### src/rtl/dmem_lsu.sv
// Load/store unit in front of a word-wide, byte-addressed little-endian DMEM.
// Sub-word stores are done as read-modify-write. Optional macro: LSU_RANGE_CHECK_EN.
module dmem_lsu #(
    parameter int DMEM_ADDR_WIDTH = 10,
    parameter int REG_WIDTH       = 32
) (
    input  logic                       clk,
    input  logic                       reset_n,
    input  logic                       req_valid,
    output logic                       req_ready,
    input  logic                       req_we,
    input  logic [2:0]                 req_funct3,
    input  logic [REG_WIDTH-1:0]       req_addr,
    input  logic [REG_WIDTH-1:0]       req_wdata,
    output logic                       rsp_valid,
    output logic [REG_WIDTH-1:0]       rsp_rdata,
    output logic [1:0]                 rsp_err,
    output logic                       dmem_wr_en,
    output logic [DMEM_ADDR_WIDTH-1:0] dmem_addr,
    output logic [REG_WIDTH-1:0]       dmem_wr_data,
    input  logic [REG_WIDTH-1:0]       dmem_data_out
);
    // Handshake: a request is taken when req_valid & req_ready at a rising edge;
    // rsp_valid is a single-cycle pulse with no backpressure.
    typedef enum logic [1:0] {IDLE, RD, MRG, WR} state_e;

    localparam logic [1:0] ERR_OK    = 2'b00;
    localparam logic [1:0] ERR_ALIGN = 2'b01;
    localparam logic [1:0] ERR_F3    = 2'b10;
    localparam logic [1:0] ERR_RANGE = 2'b11;

    state_e                       state_q, state_d;
    logic                         we_q, we_d;
    logic [2:0]                   funct3_q, funct3_d;
    logic [1:0]                   lane_q, lane_d;
    logic [REG_WIDTH-1:0]         wdata_q, wdata_d;
    logic                         err_pend_q, err_pend_d;
    logic [1:0]                   err_code_q, err_code_d;
    logic                         rsp_valid_q, rsp_valid_d;
    logic [REG_WIDTH-1:0]         rsp_rdata_q, rsp_rdata_d;
    logic [1:0]                   rsp_err_q, rsp_err_d;
    logic                         wr_en_q, wr_en_d;
    logic [DMEM_ADDR_WIDTH-1:0]   addr_q, addr_d;
    logic [REG_WIDTH-1:0]         wr_data_q, wr_data_d;

    logic       f3_illegal, misaligned, out_of_range;
    logic [1:0] req_err;
    logic [7:0]  sel_byte;
    logic [15:0] sel_half;
    logic [REG_WIDTH-1:0] load_val, merge_val;

    assign f3_illegal = (req_funct3 == 3'b011) || (req_funct3 == 3'b110) ||
                        (req_funct3 == 3'b111) || (req_we && req_funct3[2]);
    assign misaligned = ((req_funct3[1:0] == 2'b01) && req_addr[0]) ||
                        ((req_funct3[1:0] == 2'b10) && (req_addr[1:0] != 2'b00));
`ifdef LSU_RANGE_CHECK_EN
    assign out_of_range = |req_addr[REG_WIDTH-1:DMEM_ADDR_WIDTH];
`else
    // Upper address bits are dropped so accesses wrap modulo the DMEM size.
    logic unused_upper_addr;
    assign unused_upper_addr = ^req_addr[REG_WIDTH-1:DMEM_ADDR_WIDTH];
    assign out_of_range      = 1'b0;
`endif
    assign req_err = f3_illegal   ? ERR_F3 :
                     misaligned   ? ERR_ALIGN :
                     out_of_range ? ERR_RANGE : ERR_OK;

    always_comb begin
        sel_byte = dmem_data_out[7:0];
        case (lane_q)
            2'd0: sel_byte = dmem_data_out[7:0];
            2'd1: sel_byte = dmem_data_out[15:8];
            2'd2: sel_byte = dmem_data_out[23:16];
            2'd3: sel_byte = dmem_data_out[31:24];
            default: sel_byte = dmem_data_out[7:0];
        endcase
        sel_half = lane_q[1] ? dmem_data_out[31:16] : dmem_data_out[15:0];
        case (funct3_q)
            3'b000:  load_val = {{(REG_WIDTH-8){sel_byte[7]}}, sel_byte};
            3'b001:  load_val = {{(REG_WIDTH-16){sel_half[15]}}, sel_half};
            3'b100:  load_val = {{(REG_WIDTH-8){1'b0}}, sel_byte};
            3'b101:  load_val = {{(REG_WIDTH-16){1'b0}}, sel_half};
            default: load_val = dmem_data_out;
        endcase
        merge_val = dmem_data_out;
        if (funct3_q[1:0] == 2'b00) begin
            case (lane_q)
                2'd0: merge_val[7:0]   = wdata_q[7:0];
                2'd1: merge_val[15:8]  = wdata_q[7:0];
                2'd2: merge_val[23:16] = wdata_q[7:0];
                2'd3: merge_val[31:24] = wdata_q[7:0];
                default: merge_val = dmem_data_out;
            endcase
        end else if (lane_q[1]) begin
            merge_val[31:16] = wdata_q[15:0];
        end else begin
            merge_val[15:0] = wdata_q[15:0];
        end
    end

    // An error response is still owed while err_pend_q is set, so hold off new requests.
    assign req_ready = (state_q == IDLE) && !err_pend_q;

    always_comb begin
        state_d     = state_q;
        we_d        = we_q;
        funct3_d    = funct3_q;
        lane_d      = lane_q;
        wdata_d     = wdata_q;
        err_pend_d  = 1'b0;
        err_code_d  = err_code_q;
        rsp_valid_d = 1'b0;
        rsp_rdata_d = '0;
        rsp_err_d   = ERR_OK;
        wr_en_d     = 1'b0;
        addr_d      = addr_q;
        wr_data_d   = wr_data_q;
        if (err_pend_q) begin
            rsp_valid_d = 1'b1;
            rsp_err_d   = err_code_q;
        end
        case (state_q)
            IDLE: begin
                if (req_valid && req_ready) begin
                    we_d     = req_we;
                    funct3_d = req_funct3;
                    lane_d   = req_addr[1:0];
                    wdata_d  = req_wdata;
                    if (req_err != ERR_OK) begin
                        err_pend_d = 1'b1;
                        err_code_d = req_err;
                    end else begin
                        addr_d = {req_addr[DMEM_ADDR_WIDTH-1:2], 2'b00};
                        if (req_we && (req_funct3 == 3'b010)) begin
                            wr_data_d = req_wdata;
                            wr_en_d   = 1'b1;
                            state_d   = WR;
                        end else begin
                            state_d = RD;
                        end
                    end
                end
            end
            RD: state_d = MRG;
            MRG: begin
                if (we_q) begin
                    wr_data_d = merge_val;
                    wr_en_d   = 1'b1;
                    state_d   = WR;
                end else begin
                    rsp_valid_d = 1'b1;
                    rsp_rdata_d = load_val;
                    state_d     = IDLE;
                end
            end
            WR: begin
                rsp_valid_d = 1'b1;
                state_d     = IDLE;
            end
            default: state_d = IDLE;
        endcase
    end

    always_ff @(posedge clk or negedge reset_n) begin
        if (!reset_n) begin
            state_q     <= IDLE;
            we_q        <= 1'b0;
            funct3_q    <= 3'b000;
            lane_q      <= 2'b00;
            wdata_q     <= '0;
            err_pend_q  <= 1'b0;
            err_code_q  <= ERR_OK;
            rsp_valid_q <= 1'b0;
            rsp_rdata_q <= '0;
            rsp_err_q   <= ERR_OK;
            wr_en_q     <= 1'b0;
            addr_q      <= '0;
            wr_data_q   <= '0;
        end else begin
            state_q     <= state_d;
            we_q        <= we_d;
            funct3_q    <= funct3_d;
            lane_q      <= lane_d;
            wdata_q     <= wdata_d;
            err_pend_q  <= err_pend_d;
            err_code_q  <= err_code_d;
            rsp_valid_q <= rsp_valid_d;
            rsp_rdata_q <= rsp_rdata_d;
            rsp_err_q   <= rsp_err_d;
            wr_en_q     <= wr_en_d;
            addr_q      <= addr_d;
            wr_data_q   <= wr_data_d;
        end
    end

    assign rsp_valid    = rsp_valid_q;
    assign rsp_rdata    = rsp_rdata_q;
    assign rsp_err      = rsp_err_q;
    assign dmem_wr_en   = wr_en_q;
    assign dmem_addr    = addr_q;
    assign dmem_wr_data = wr_data_q;
endmodule

### config.mk
export PLATFORM = asap7
export DESIGN_NAME = dmem_lsu
export DESIGN_NICKNAME = d
export VERILOG_FILES = /design/src/rtl/dmem_lsu.sv
export SDC_FILE = /design/constraint.sdc
export NUM_CORES = 1
export LEC_CHECK = 0
export BUFFER_PORTS_ARGS = -buffer_cell BUFx2_ASAP7_75t_R
export CORE_MARGIN = 1.2
export CORE_UTILIZATION = 58
export CORNER = BC
export DETAILED_ROUTE_END_ITERATION = 8
export HOLD_SLACK_MARGIN = 15.0
export PLACE_DENSITY = 0.84
export SYNTH_ARGS = -nofsm -noshare
export SYNTH_HDL_FRONTEND = slang
export SYNTH_SLANG_ARGS = --single-unit
export TNS_END_PERCENT = 10
### constraint.sdc
# times in ps, capacitances in fF
create_clock -name clk -period 300 [get_ports clk]
set_input_delay 30 -clock clk [delete_from_list [all_inputs] [get_ports clk]]
set_output_delay 30 -clock clk [all_outputs]
set_load 0.5 [all_outputs]
== After elaboration in Yosys (flattened, before gate mapping) ==
Index checks and enable logic that the tools add are counted.
W data, S select, Z words.

* Register bits after elaboration: 103
* Word-level logic and storage cells: 92

* Eq/ne operators: 19
* Mux-type cells: 36
* Bitwise gates (word level): 1
* Reduce and logical (&&, ||, !) cells: 23

{| class="wikitable"
|+ Operators with widths
! kind !! number
|-
| $mux W32 || 7
|-
| $pmux W32 S4 || 1
|-
| $pmux W32 S2 || 1
|-
| $mux W16 || 3
|-
| $mux W8 || 4
|-
| $pmux W8 S4 || 1
|-
| $eq A3 B3 Y1 const B || 4
|-
| $mux W2 || 6
|-
| $eq A2 B2 Y1 const B || 5
|-
| $mux W1 || 10
|-
| $pmux W2 S4 || 1
|-
| $eq A2 B1 Y1 const B || 3
|-
| $eq A3 B2 Y1 const B || 2
|-
| $logic_and A1 B1 Y1 || 6
|-
| $logic_not A2 Y1 || 3
|-
| $reduce_and A3 Y1 || 2
|-
| $reduce_bool A2 Y1 || 3
|-
| $reduce_and A5 Y1 || 1
|-
| $logic_or A1 B1 Y1 || 4
|-
| $ne A2 B1 Y1 const B || 2
|-
| $ne A2 B2 Y1 const B || 2
|-
| $pmux W1 S2 || 2
|-
| $reduce_and A2 Y1 || 2
|-
| $eq A3 B1 Y1 const B || 1
|-
| other kinds (3) || 3
|}

== Longest topological paths before layout ==
Gate-level depths: netlist of run 1.

* Depth in word-level cells: 9
* Gate-level depth with buffers: 8

== Least setup slack after synthesis of run 1 ==
Ideal clock, no wire load.

* Path kind: flip-flop to flip-flop
* Start point: register state_q[0]
* End point: register wr_data_q[9] (netlist: dmem_wr_data[9])
* Arrival time: 196.8 ps
* Required time: 285.3 ps
* Path slack: 88.4 ps
* Cell stages (with the launch flop): 9
* Clock period less this slack: 211.6 ps
* Cell sequence: DFFASRHQNx1 -> BUFx6f -> AND4x1 -> BUFx3 -> AND5x2 -> OAI21x1 -> BUFx6f -> NAND2x1 -> OA31x2

* Longest elaborated chain between the ends: 5
* Elaborated cells between the ends (all ways): 11
* Classes of those cells: 5 x eq/ne; 1 x mux; 5 x reduce/logical

{| class="wikitable"
|+ Ends and longest elaborated chain
! element !! line !! source
|-
| start: declaration || 32 || <nowiki>state_e state_q, state_d;</nowiki>
|-
| start signal: assignment || 180 || <nowiki>state_q <= state_d;</nowiki>
|-
| $logic_not A2 Y1 || 102, 122 ||
|-
| $logic_and A1 B1 Y1 || 102 || <nowiki>assign req_ready = (state_q == IDLE) && !err_pend_q;</nowiki>
|-
| $logic_and A1 B1 Y1 || 124 || <nowiki>if (req_valid && req_ready) begin</nowiki>
|-
| $ne A2 B1 Y1 (no source line) || - ||
|-
| $reduce_and A5 Y1 (no source line) || - ||
|-
| end signal: assignment || 192 || <nowiki>wr_data_q <= wr_data_d;</nowiki>
|-
| end: declaration || 44 || <nowiki>logic [REG_WIDTH-1:0] wr_data_q, wr_data_d;</nowiki>
|}

Parallel ways exist; a longest one is shown, timed or not.
A chain may end at the register's enable or synchronous reset.

== Worst setup path after layout of run 1 ==
* Start point: register state_q[0]
* End point: register addr_q[3] (netlist: dmem_addr[3])

* Longest elaborated chain between the ends: 4

{| class="wikitable"
|+ Ends and longest elaborated chain
! element !! line !! source
|-
| $logic_not A2 Y1 (*) || 102, 122 ||
|-
| $logic_and A1 B1 Y1 || 102 ||
|-
| $logic_and A1 B1 Y1 || 124 ||
|-
| $reduce_and A3 Y1 (no source line) (*) || - ||
|-
| end signal: assignment || 191 || <nowiki>addr_q <= addr_d;</nowiki>
|-
| end: declaration || 43 || <nowiki>logic [DMEM_ADDR_WIDTH-1:0] addr_q, addr_d;</nowiki>
|}

Mark *: on every way between the ends. The rest lies on a longest branch, timed or not.

==> results.md, run 1 <==
- Critical Path RT: 338 ps
- P per Cell Area: around 27,000 mW/mm2
- Maxcap violations: 0
- Total gr overflow: 0
- Core box area: 142.4 um2
- Switching Fraction: 0.3854
- Vias in the first global route: 6,817
- Count leader, synth: DFFASRHQNx1
- Startpoint types: flop
- DPL Wire Length: between 1500 and 2000 um
- Initial Util: 0.5932
- Post-Layout Cell Count: 1,095
- DRC: 0
- CTS tree: built
- Post-synth top cells: DFFASRHQNx1 (103), INVx1 (97), AND2x2 (88)
- Via-to-Cell Ratio: 6.927
- Inst Count DP: 958
- Synth area leader: DFFASRHQNx1
- Synth cell types: 27
- Number of DRC markers in iteration 0: 218
- I/O Buffers: 157
- IO Count: 182
- FILL cells: 690
- First-pass GRT wire length: approximately 3500 um
- Drt total wl: 2327 um
- M2 usage: 0.2795
- Switching power: 0.001158 W
- Largest net degree at the start of global routing: 49
- Sequential Power Share: 0.296
- Die ar.: 209.3 um2
- Final setup vio count: 0
- M4 wire length: between 300 and 400 um
- Post-synth ARST share: 1.000
- Final TNS setup: 0 ps
- Clock root buffer: BUFx4
- Mapped Area: 84.48 um2
- R2R Path Start: state_q[0]$_DFFE_PN0P_
- Area of the multi-input gates: 37.84 um2
- Fin nets: between 1,000 and 1,500
- Die width: 14.47 um
- WL M2: ~670 um
- Slack of the worst reg-to-reg path: 17 ps
- Hold Vio Cnt, Final: 0
- Internal power: 0.001848 W
- Hold crit path type: in -> reg
- Pwr Total: ~0.0030 W
- VDD IR max: 0.007399 V
- Mean post-synth cell area: 0.1328 um2
- P_leak: roughly 57 nW
- # H-tree levels: 3
- Logic pwr share: 0.602
- Critical Path Fanout Max: 14
- Die H: 14.47 um
- CP arrival: 321 ps
- Top post-synthesis cells by area: DFFASRHQNx1 (46%), AND2x2 (9.1%), AO21x1 (8.1%)
- Clock Latency Late Sink: 51 ps
- Antenna viol nets, final: 0
- Critical Path Source: state_q[0]$_DFFE_PN0P_
- RSZ-0062 raised after global routing: false
- Layout cell share with drive strength beyond 1: 0.5055
- Warnings, synthesis: 1
- Cell Rows: 44
- Post-synthesis sequential area ratio: 0.4622
- Synthesized flop and latch total: 103
- Slew headroom: 0.4958
- M3 Routed Length: 1195 um
- Global route hottest layer: M3
- Area fraction of the dominant cell type after synthesis: 0.4622
- Setup Skew: 4.033 ps
- Clock share of power: 0.102
- Routed WL per cell: between 2 and 2.5 um
- 1st-pass router iterations: 4
- Max Transition Viols Final: 0
- Least-Margin Pin Slew: 161.3 ps
- Number of buffers created by CTS: 9
- Final cycle utilization of the critical path: 0.9442
- Seq. cell area: 39.05 um2
- Main synth FF type: DFFASRHQNx1
- Hold Startpoint: req_wdata[13]
- Crit. End Element: flop
- WS Path Type: reg -> reg
- Clock Tree Buf Depth: 2
- Utilization after layout: 0.7852
- F_max: 3530 MHz
- M3 Use GR: 0.2827
- Clk sinks: 103
- N_diodes: 0
- Via Count: 7,585
- Status: finished clean
- Gpl congestion: approximately 0.63
- M4 Use GR: 0.03119
- Fin crit period: 283.3 ps
- Post-synthesis cell count: between 600 and 700
- P&R area growth vs syn: 32.38%
- GRT Resource Usage Total: 0.1323
- Clk slew on worst S/H paths: 23 ps
==> path summary, 6_finish.rpt <==
check,to,cells past startpoint
min in group asynchronous,rsp_rdata[16]$_DFF_PN0_,3
min,wdata_q[13]$_DFFE_PN0P_,4
max in group asynchronous,dmem_wr_data[13]$_DFFE_PN0P_,4
max,dmem_addr[3]$_DFFE_PN0P_,6
min reg2reg,rsp_err[0]$_DFF_PN0_,1
max reg2reg,dmem_addr[3]$_DFFE_PN0P_,6
==> area by class of cell <==
class	instances	share of cell area
sequential	103	0.3492
multi-input combinational	394	0.3383
timing repair buffer	291	0.1919
tie	105	0.04107
inverter	98	0.03859
tap	88	0.02295
clock buffer	11	0.01186
clock inverter	5	0.006128
==> metrics by stage <==
step | setup slack [ps] | hold WS, ps | instance area (um2)
after global routing | 9.567 | 15.30 | 111.8
final | 16.73 | 16.48 | 111.8
after CTS | 20.72 | 15.02 | 111.5
after global placement | 36.66 | 37.30 | 101.0
after floorplan | 88.45 | 13.10 | 88.98
after detailed placement | 32.84 | 37.80 | 101.0
==> cells in the final DEF, fill, tap and decap left out <==
cell type / netlist / layout
AND2x2: 88 / 88
AND3x1: 7 / 7
AND4x1: 1 / 1
AND5x2: 1 / 1
AO21x1: 78 / 78
AO21x2: 8 / 8
AO221x1: 2 / 2
AO31x2: 2 / 2
AO32x1: 1 / 1
AOI21x1: 4 / 4
BUFx12: 0 / 1
BUFx2: 31 / 278
BUFx3: 4 / 12
BUFx4: 0 / 9
BUFx6f: 4 / 1
BUFx8: 0 / 1
CKINVDCx6p67: 0 / 1
DFFASRHQNx1: 103 / 103
INVx1: 97 / 97
INVx3: 1 / 3
INVx4: 0 / 1
INVx5: 0 / 1
NAND2x1: 18 / 18
NOR2x1: 18 / 18
NOR3x1: 1 / 1
OA211x2: 39 / 39
OA21x2: 54 / 54
OA31x2: 3 / 3
OAI21x1: 3 / 3
OR2x2: 6 / 6
OR3x1: 60 / 60
TIEHIx1: 1 / 103
TIELOx1: 1 / 2
==> flip-flops by register name, indices dropped and copies added (netlist names) <==
register,cells
rsp_valid,1
state_q,2
err_code_q,2
dmem_wr_en,1
rsp_err,2
funct3_q,3
rsp_rdata,32
lane_q,2
dmem_addr,8
wdata_q,16
we_q,1
err_pend_q,1
dmem_wr_data,32
==> critical path: stages, from the launching register on <==
cell	delay, ps
DFFASRHQNx1	65
AND4x1	50
INVx1	45
AO21x1	40
INVx1	33
AO21x1	20
BUFx2	13
==> repair_timing <==
action                    4_1_cts  5_1_grt
hold buffers                  116        5
gates resized for setup         0        0
setup buffers                   0        0
hold endpoints to repair      137       13
==> power groups by stage <==
| stage | registers [W] | clock network (W) | logic [W] |
|---|---|---|---|
| 3_5_place_dp | 0.000904 | 0 | 0.00172 |
| 3_3_place_gp | 0.000899 | 0 | 0.00169 |
| 6_report | 0.000889 | 0.000307 | 0.00181 |
| 5_1_grt | 0.000898 | 0.000321 | 0.00188 |
| 4_1_cts | 0.000887 | 0.000304 | 0.00178 |
| 2_1_floorplan | 0.000888 | 0 | 0.00141 |
==> per-layer routing <==
layer,vias to the layer above,part of all wire
M4,130,0.14
M1,2716,-
M6,0,0
M5,0,0.055
M7,-,0
M2,3958,0.29
M3,781,0.51
==> logic make-up (layout without fill, tap and decap cells) <==
kind of cell,count (synthesis),after routing,share of synthesized area
other,2,105,0.001036
DFF,103,103,0.4622
AOI/OAI and AO/OA,194,194,0.2373
and+or+nand+nor,200,200,0.2106
buffers and inverters,137,405,0.08889
Note: power is estimated with default switching activity, not from simulation.
==> inputs of run 2 (changes only) <==
CORE_UTILIZATION = 56   (was 58)
PLACE_DENSITY = 0.82   (was 0.84)
==> run 2 against run 1 <==
Register-to-register slack improved by 30 ps; clock-buffer cell count increased by 2; critical path type unchanged; first-iteration DRC count decreased by 22%; sequential share of layout area about the same; non-clock buffer count decreased by 2; hold slack improved by 0.60 ps; sequential power about the same; total power about the same; largest cell class unchanged; maximum frequency increased by 12%; final cell count decreased by 0.18%; global-route usage decreased by 0.16 points; critical endpoint is now dmem_addr[7]$_DFFE_PN0P_; design area decreased by 0.10%.
==> results.md, run 2 (same netlist as run 1, synthesis figures left out) <==
- R2r worst-path depth: 6
- P_leak: 56.87 nW
- Die H: between 10 and 15 um
- Maxcap violations: 0
- Critical Path Fanout Max: 14
- Clock Latency Late Sink: between 50 and 60 ps
- R2r endpoint: dmem_addr[7]$_DFFE_PN0P_
- Critical Path Source: state_q[0]$_DFFE_PN0P_
- I/O Buffers: 157
- Clock Tree Buf Depth: 2
- Core box area: 145.0 um2
- Switching Fraction: 0.3818
- Clock share of power: 0.103
- Status: finished clean
- Total gr overflow: 0
- Number of buffers created by CTS: 9
- Most common cell after layout, fill and taps aside: BUFx2
- Layout cell share with drive strength beyond 1: 0.5045
- RSZ-0062 raised after global routing: false
- Number of DRC markers in iteration 0: 171
- DRC: 0
- R2R Path Start: state_q[0]$_DFFE_PN0P_
- Critical Path RT: 338 ps
- P per Cell Area: 26,890 mW/mm2
- Internal power: approximately 0.0019 W
- Startpoint types: flop
- WP depth: 6
- Die ar.: 215.6 um2
- Max Transition Viols Final: 0
- Largest net degree at the start of global routing: 49
- Cell Rows: between 40 and 50
- 1st-pass router iterations: 4
- CP arrival: between 200 and 300 ps
- Clk sinks: between 100 and 150
- Sequential Power Share: 0.296
- Post-CTS Resized: 0
- VDD IR max: 0.006951 V
- Post-Layout Cell Count: between 1,000 and 1,500
- # H-tree levels: 3
- Crit. End Element: flop
- WS Path Type: reg -> reg
- Slack of the worst reg-to-reg path: 47 ps
- Fin crit period: 253.0 ps
- Final TNS setup: 0 ps
- Critical-path top delay cell: DFFASRHQNx1
- Inst Count DP: 957
- Least-Margin Pin Slew: around 180 ps
- F_max: 3952 MHz
- Final cycle utilization of the critical path: 0.8434
- Worst Path Buf+Inv: 3
- Switching power: about 0.0011 W
- Clk slew on worst S/H paths: 22 ps
- Hold crit path type: in -> reg
- Initial Util: 0.5827
- Hold Vio Cnt, Final: 0
- GRT Resource Usage Total: 0.1307
- Via-to-Cell Ratio: 6.865
- Worst-path cell chain: AND4x1, INVx1, AO21x1, INVx1, AO21x1, BUFx2
- CP max stage delay: 65 ps
- Slew headroom: 0.4255
- Critical Path End: dmem_addr[7]$_DFFE_PN0P_
- Routed WL per cell: 2.109 um
- IO Count: 182
- Final setup vio count: 0
- CTS tree: built
- Fin nets: 1,103
- N_diodes: 0
- CP delay by family, top: buffers and inverters
- Logic pwr share: 0.601
- First-pass GRT wire length: 3529 um
- Clock root buffer: BUFx4
- P&R area growth vs syn: 32.24%
- Via Count: between 7,000 and 8,000
- Gpl congestion: 0.6179
- DPL Wire Length: 1644 um
- Drt total wl: 2305 um
- Vias in the first global route: 6,806
- Commonest non-fill, non-tap cells in the layout: BUFx2 (278), DFFASRHQNx1 (103), TIEHIx1 (103)
- Die width: between 10 and 15 um
- Antenna viol nets, final: 0
- Setup Skew: about 3.2 ps
[run 2: cell types whose count changed in the layout (fill, tap and decap cells not counted), sizes merged]
| cell | previous run | this run |
|---|---|---|
| INV | 102 | 100 |
[run 2: stage by stage]
step                total power, W  utilization  instance area (um2)  hold slack (ps)  setup slack (ps)
CTS                       0.002971       0.7670                111.2            15.11             50.52
finish                    0.003004       0.7705                111.7            17.08             46.99
floorplan                 0.002300            -                88.98            13.10             88.45
detailed placement        0.002615       0.6960                100.9            40.00             61.82
global route              0.003097       0.7705                111.7            14.93             35.93
global placement          0.002591       0.6960                100.9            36.79             64.75
[run 2: how the worst min path moves through the flow]
| stage | slack (ps) | cells past startpoint | to | from |
|---|---|---|---|---|
| 3_3_place_gp | 37 | 1 | rsp_err[0]$_DFF_PN0_ | err_code_q[0]$_DFFE_PN0P_ |
| 4_1_cts | 15 | 4 | lane_q[1]$_DFFE_PN0P_ | req_addr[1] |
| 5_1_grt | 15 | 4 | wdata_q[11]$_DFFE_PN0P_ | req_wdata[11] |
| 6_report | 17 | 4 | wdata_q[10]$_DFFE_PN0P_ | req_wdata[10] |
| 2_1_floorplan | 13 | 0 | dmem_addr[2]$_DFFE_PN0P_ | reset_n |
| 3_5_place_dp | 40 | 1 | rsp_err[0]$_DFF_PN0_ | err_code_q[0]$_DFFE_PN0P_ |
[run 2: power groups by stage]
stage	clock network [W]	logic [W]	registers [W]
after floorplan	0	0.00141	0.000888
after global placement	0	0.00169	0.000899
after detailed placement	0	0.00171	0.000904
after CTS	0.000309	0.00177	0.000888
after global routing	0.000325	0.00187	0.000900
final	0.000310	0.00180	0.000890
[run 2: layout make-up]
cell class              count  area (um2)
inverters                  98       4.316
tie cells                 105       4.593
clock inverters             3      0.4811
clock buffers              13       1.575
multi-input cells         394       37.84
fillers                   668       33.27
well taps                  88       2.566
flip-flops and latches    103       39.05
repair buffers            289       21.30
[run 2: layer usage]
layer	GRT usage	vias to the layer above	wire (um)
M5	0.04178	2	113
M6	0	2	0
M7	0	-	2
M1	-	2712	-
M4	0.04245	127	335
M2	0.2684	3912	673
M3	0.2827	748	1180
[run 2: tightest hold or removal path: stages]
cell	delay, ps
BUFx2	11
BUFx2	13
BUFx2	13
AO21x1	14
[run 2: timing repair]
action / 4_1_cts / 5_1_grt
hold endpoints to repair: 105 / 8
setup buffers: 0 / 0
hold buffers: 113 / 7
==> inputs of run 3 (changes only) <==
ABC_AREA = 1   (was unset)
PLACE_DENSITY = 0.8   (was 0.82)
clock period = 260 ps   (was 300 ps; I/O delays follow)
==> run 3 against run 2 <==
Via count up 10%; clock-buffer cell count down 3; routed wire length up 5.6%; sequential share of layout area down 5.7 points; synthesized area up 18%; non-clock buffer count up 90; worst setup slack worse by 28 ps; total power up 30%; maximum frequency up 5.1%.
==> results.md, run 3 <==
- Post-synthesis compound-gate area fraction: 0.2764
- M3 Routed Length: 1247 um
- Drt total wl: 2435 um
- Layout cell share with drive strength beyond 1: 0.4123
- Post-synthesis xor/xnor area fraction: 0.001605
- First-pass GRT wire length: slightly below 4000 um
- Placed cell areas: 117.4 um2
- Commonest non-fill, non-tap cells in the layout: BUFx2 (354), INVx1 (115), DFFASRHQNx1 (103), TIEHIx1 (103), NAND2x1 (100)
- Clock root buffer: BUFx4
- Simple-gate share of the synthesized area: 0.2412
- F_max: 4154 MHz
- CTS tree: built
- Clk sinks: 103
- M4 wire length: around 260 um
- Slew headroom: 0.5966
- Area fraction of the dominant cell type after synthesis: 0.3908
- Initial Util: 0.5804
- Die ar.: 248.3 um2
- P&R area growth vs syn: 33.55%
- Via-to-Cell Ratio: 6.273
- Critical Path RT: 307 ps
- Main synth FF type: DFFASRHQNx1
- IO Count: about 180
- Least-Margin Pin Slew: 129.1 ps
- # H-tree levels: 3
- Final hold slack: 16.61 ps
- Status: finished clean
- Post-synthesis sequential area ratio: 0.3908
- Gpl congestion: 0.5778
- Routed WL per cell: about 1.9 um
- Largest family of logic cells by synthesized area: compound AO/OA/AOI/OAI gates
- Clock Latency Late Sink: just over 50 ps
- Final setup vio count: 0
- WS Path Type: reg -> reg
- Critical-path top delay cell: DFFASRHQNx1
- Critical Path Fanout Max: 17
- Setup Skew: 4.159 ps
- Clk slew on worst S/H paths: 23 ps
- RSZ-0062 raised after global routing: false
- Fin crit period: 240.7 ps
- VDD IR max: 0.01162 V
- 1st-pass router iterations: 4
- Hold crit path type: in -> reg
- Post-synth top cells: INVx1 (115), DFFASRHQNx1 (103), NAND2x1 (100)
- GRT Resource Usage Total: 0.1216
- Mean post-synth cell area: 0.1306 um2
- Adder-Cell Fraction of Synth Area: 0
- N_diodes: 0
- WL M2: 809 um
- Largest net degree at the start of global routing: 45
- Number of DRC markers in iteration 0: 248
- Total gr overflow: 0
- P per Cell Area: 29,370 mW/mm2
- P_leak: 66.50 nW
- Vias in the first global route: 7,851
- Hold Vio Cnt, Final: 0
- Synth area leader: DFFASRHQNx1
- Crit. End Element: flop
- Maxcap violations: 0
- Fin nets: 1,318
- Post-synthesis cell count: 765
- CP arrival: 287 ps
- Startpoint types: flop
- Synthesized flop and latch total: 103
- Die width: 15.76 um
- Final TNS setup: 0 ps
- Warnings, synthesis: 1
- DRC: 0
- CP dominant cell by count: NAND2x2
- Clock Tree Buf Depth: 2
- Final cycle utilization of the critical path: 0.9258
- Cell Rows: 48
- Number of buffers created by CTS: 9
- Core box area: between 150 and 200 um2
- Synth cell types: 22
- DPL Wire Length: between 1500 and 2000 um
- Antenna viol nets, final: 0
- Worst-path cell chain: NAND2x2, INVx2, AO21x1, NAND2x2, AOI21x1, BUFx6f, NAND2x2, NAND2x1
- Max Transition Viols Final: 0
- Via Count: 8,255
- Post-CTS setup buffers: 0
- Cts hold-fix bufs: 196
- Die H: about 16 um
- Post-CTS Resized: 0
- Utilization after layout: 0.7751
- I/O Buffers: 157
- Post-synth ARST share: 1.000
- Design area: 133.4 um2
- Count leader, synth: INVx1
- Most common cell after layout, fill and taps aside: BUFx2
- Top post-synthesis cells by area: DFFASRHQNx1 (39%), AOI21x1 (11%), NAND2x1 (8.8%)
- Mapped Area: ~100 um2
- CP max stage delay: 60 ps
==> run 3: cell types whose count changed after synthesis, moves of 21 or more <==
cell,change
AND2x2,-66
AO21x1,-21
AOI21x1,+90
NAND2x1,+82
NAND2x2,+41
NOR2x1,+58
OA211x2,-39
OAI21x1,+54
OR3x1,-60
==> run 3: area by class of cell <==
| class | count | area (um2) |
|---|---|---|
| Multi-Input combinational cell | 500 | 51.88 |
| Tap cell | 96 | 2.799 |
| Tie cell | 105 | 4.593 |
| Clock inverter | 6 | 0.5395 |
| Sequential cell | 103 | 39.05 |
| Fill cell | 850 | 38.72 |
| Inverter | 117 | 5.147 |
| Timing Repair Buffer | 379 | 28.34 |
| Clock buffer | 10 | 1.094 |
==> run 3: worst paths after layout <==
kind | endpoint | cells past startpoint | slack (ps) | startpoint
max | dmem_wr_data[23]$_DFFE_PN0P_ | 8 | 19 | state_q[0]$_DFFE_PN0P_
min in group asynchronous | funct3_q[0]$_DFFE_PN0P_ | 3 | 19 | reset_n
min | dmem_wr_data[9]$_DFFE_PN0P_ | 6 | 17 | req_wdata[9]
max in group asynchronous | state_q[0]$_DFFE_PN0P_ | 4 | 189 | reset_n
min reg2reg | rsp_err[0]$_DFF_PN0_ | 1 | 37 | err_code_q[0]$_DFFE_PN0P_
max reg2reg | dmem_wr_data[23]$_DFFE_PN0P_ | 8 | 19 | state_q[0]$_DFFE_PN0P_
==> run 3: cells by family after synthesis <==
group	after synthesis
AOI/OAI and AO/OA	254
DFF	103
and+or+nand+nor	245
buffers and inverters	160
xor gates and xnor gates	1
other	2
==> run 3: stage by stage <==
step,setup slack (ps),cells,total power [W]
2_1_floorplan,54.38,868,0.003006
3_3_place_gp,32.56,1103,0.003385
3_5_place_dp,28.91,1103,0.003410
4_1_cts,24.93,1315,0.003901
5_1_grt,15.18,1316,0.004053
6_report,19.28,1316,0.003918
==> run 3: routing by layer <==
| layer | up-vias | share of wire | GRT usage |
|---|---|---|---|
| M1 | 3195 | - | - |
| M2 | 4385 | 0.33 | 0.2673 |
| M3 | 560 | 0.51 | 0.2563 |
| M4 | 111 | 0.11 | 0.02975 |
| M5 | 2 | 0.047 | 0.03841 |
| M6 | 2 | 0 | 0 |
| M7 | - | 0 | 0 |
==> run 3: report_power, final <==
part           switching, W  internal, W
clock network      0.000217     0.000117
registers          0.000176     0.000851
logic               0.00153      0.00103
==> run 3: critical path: cells and delay by family, from the launching register on <==
family | cells | cell delay [ps]
simple gates | 4 | 74
buf+inv | 2 | 36
compound gates | 2 | 43
flops | 1 | 60
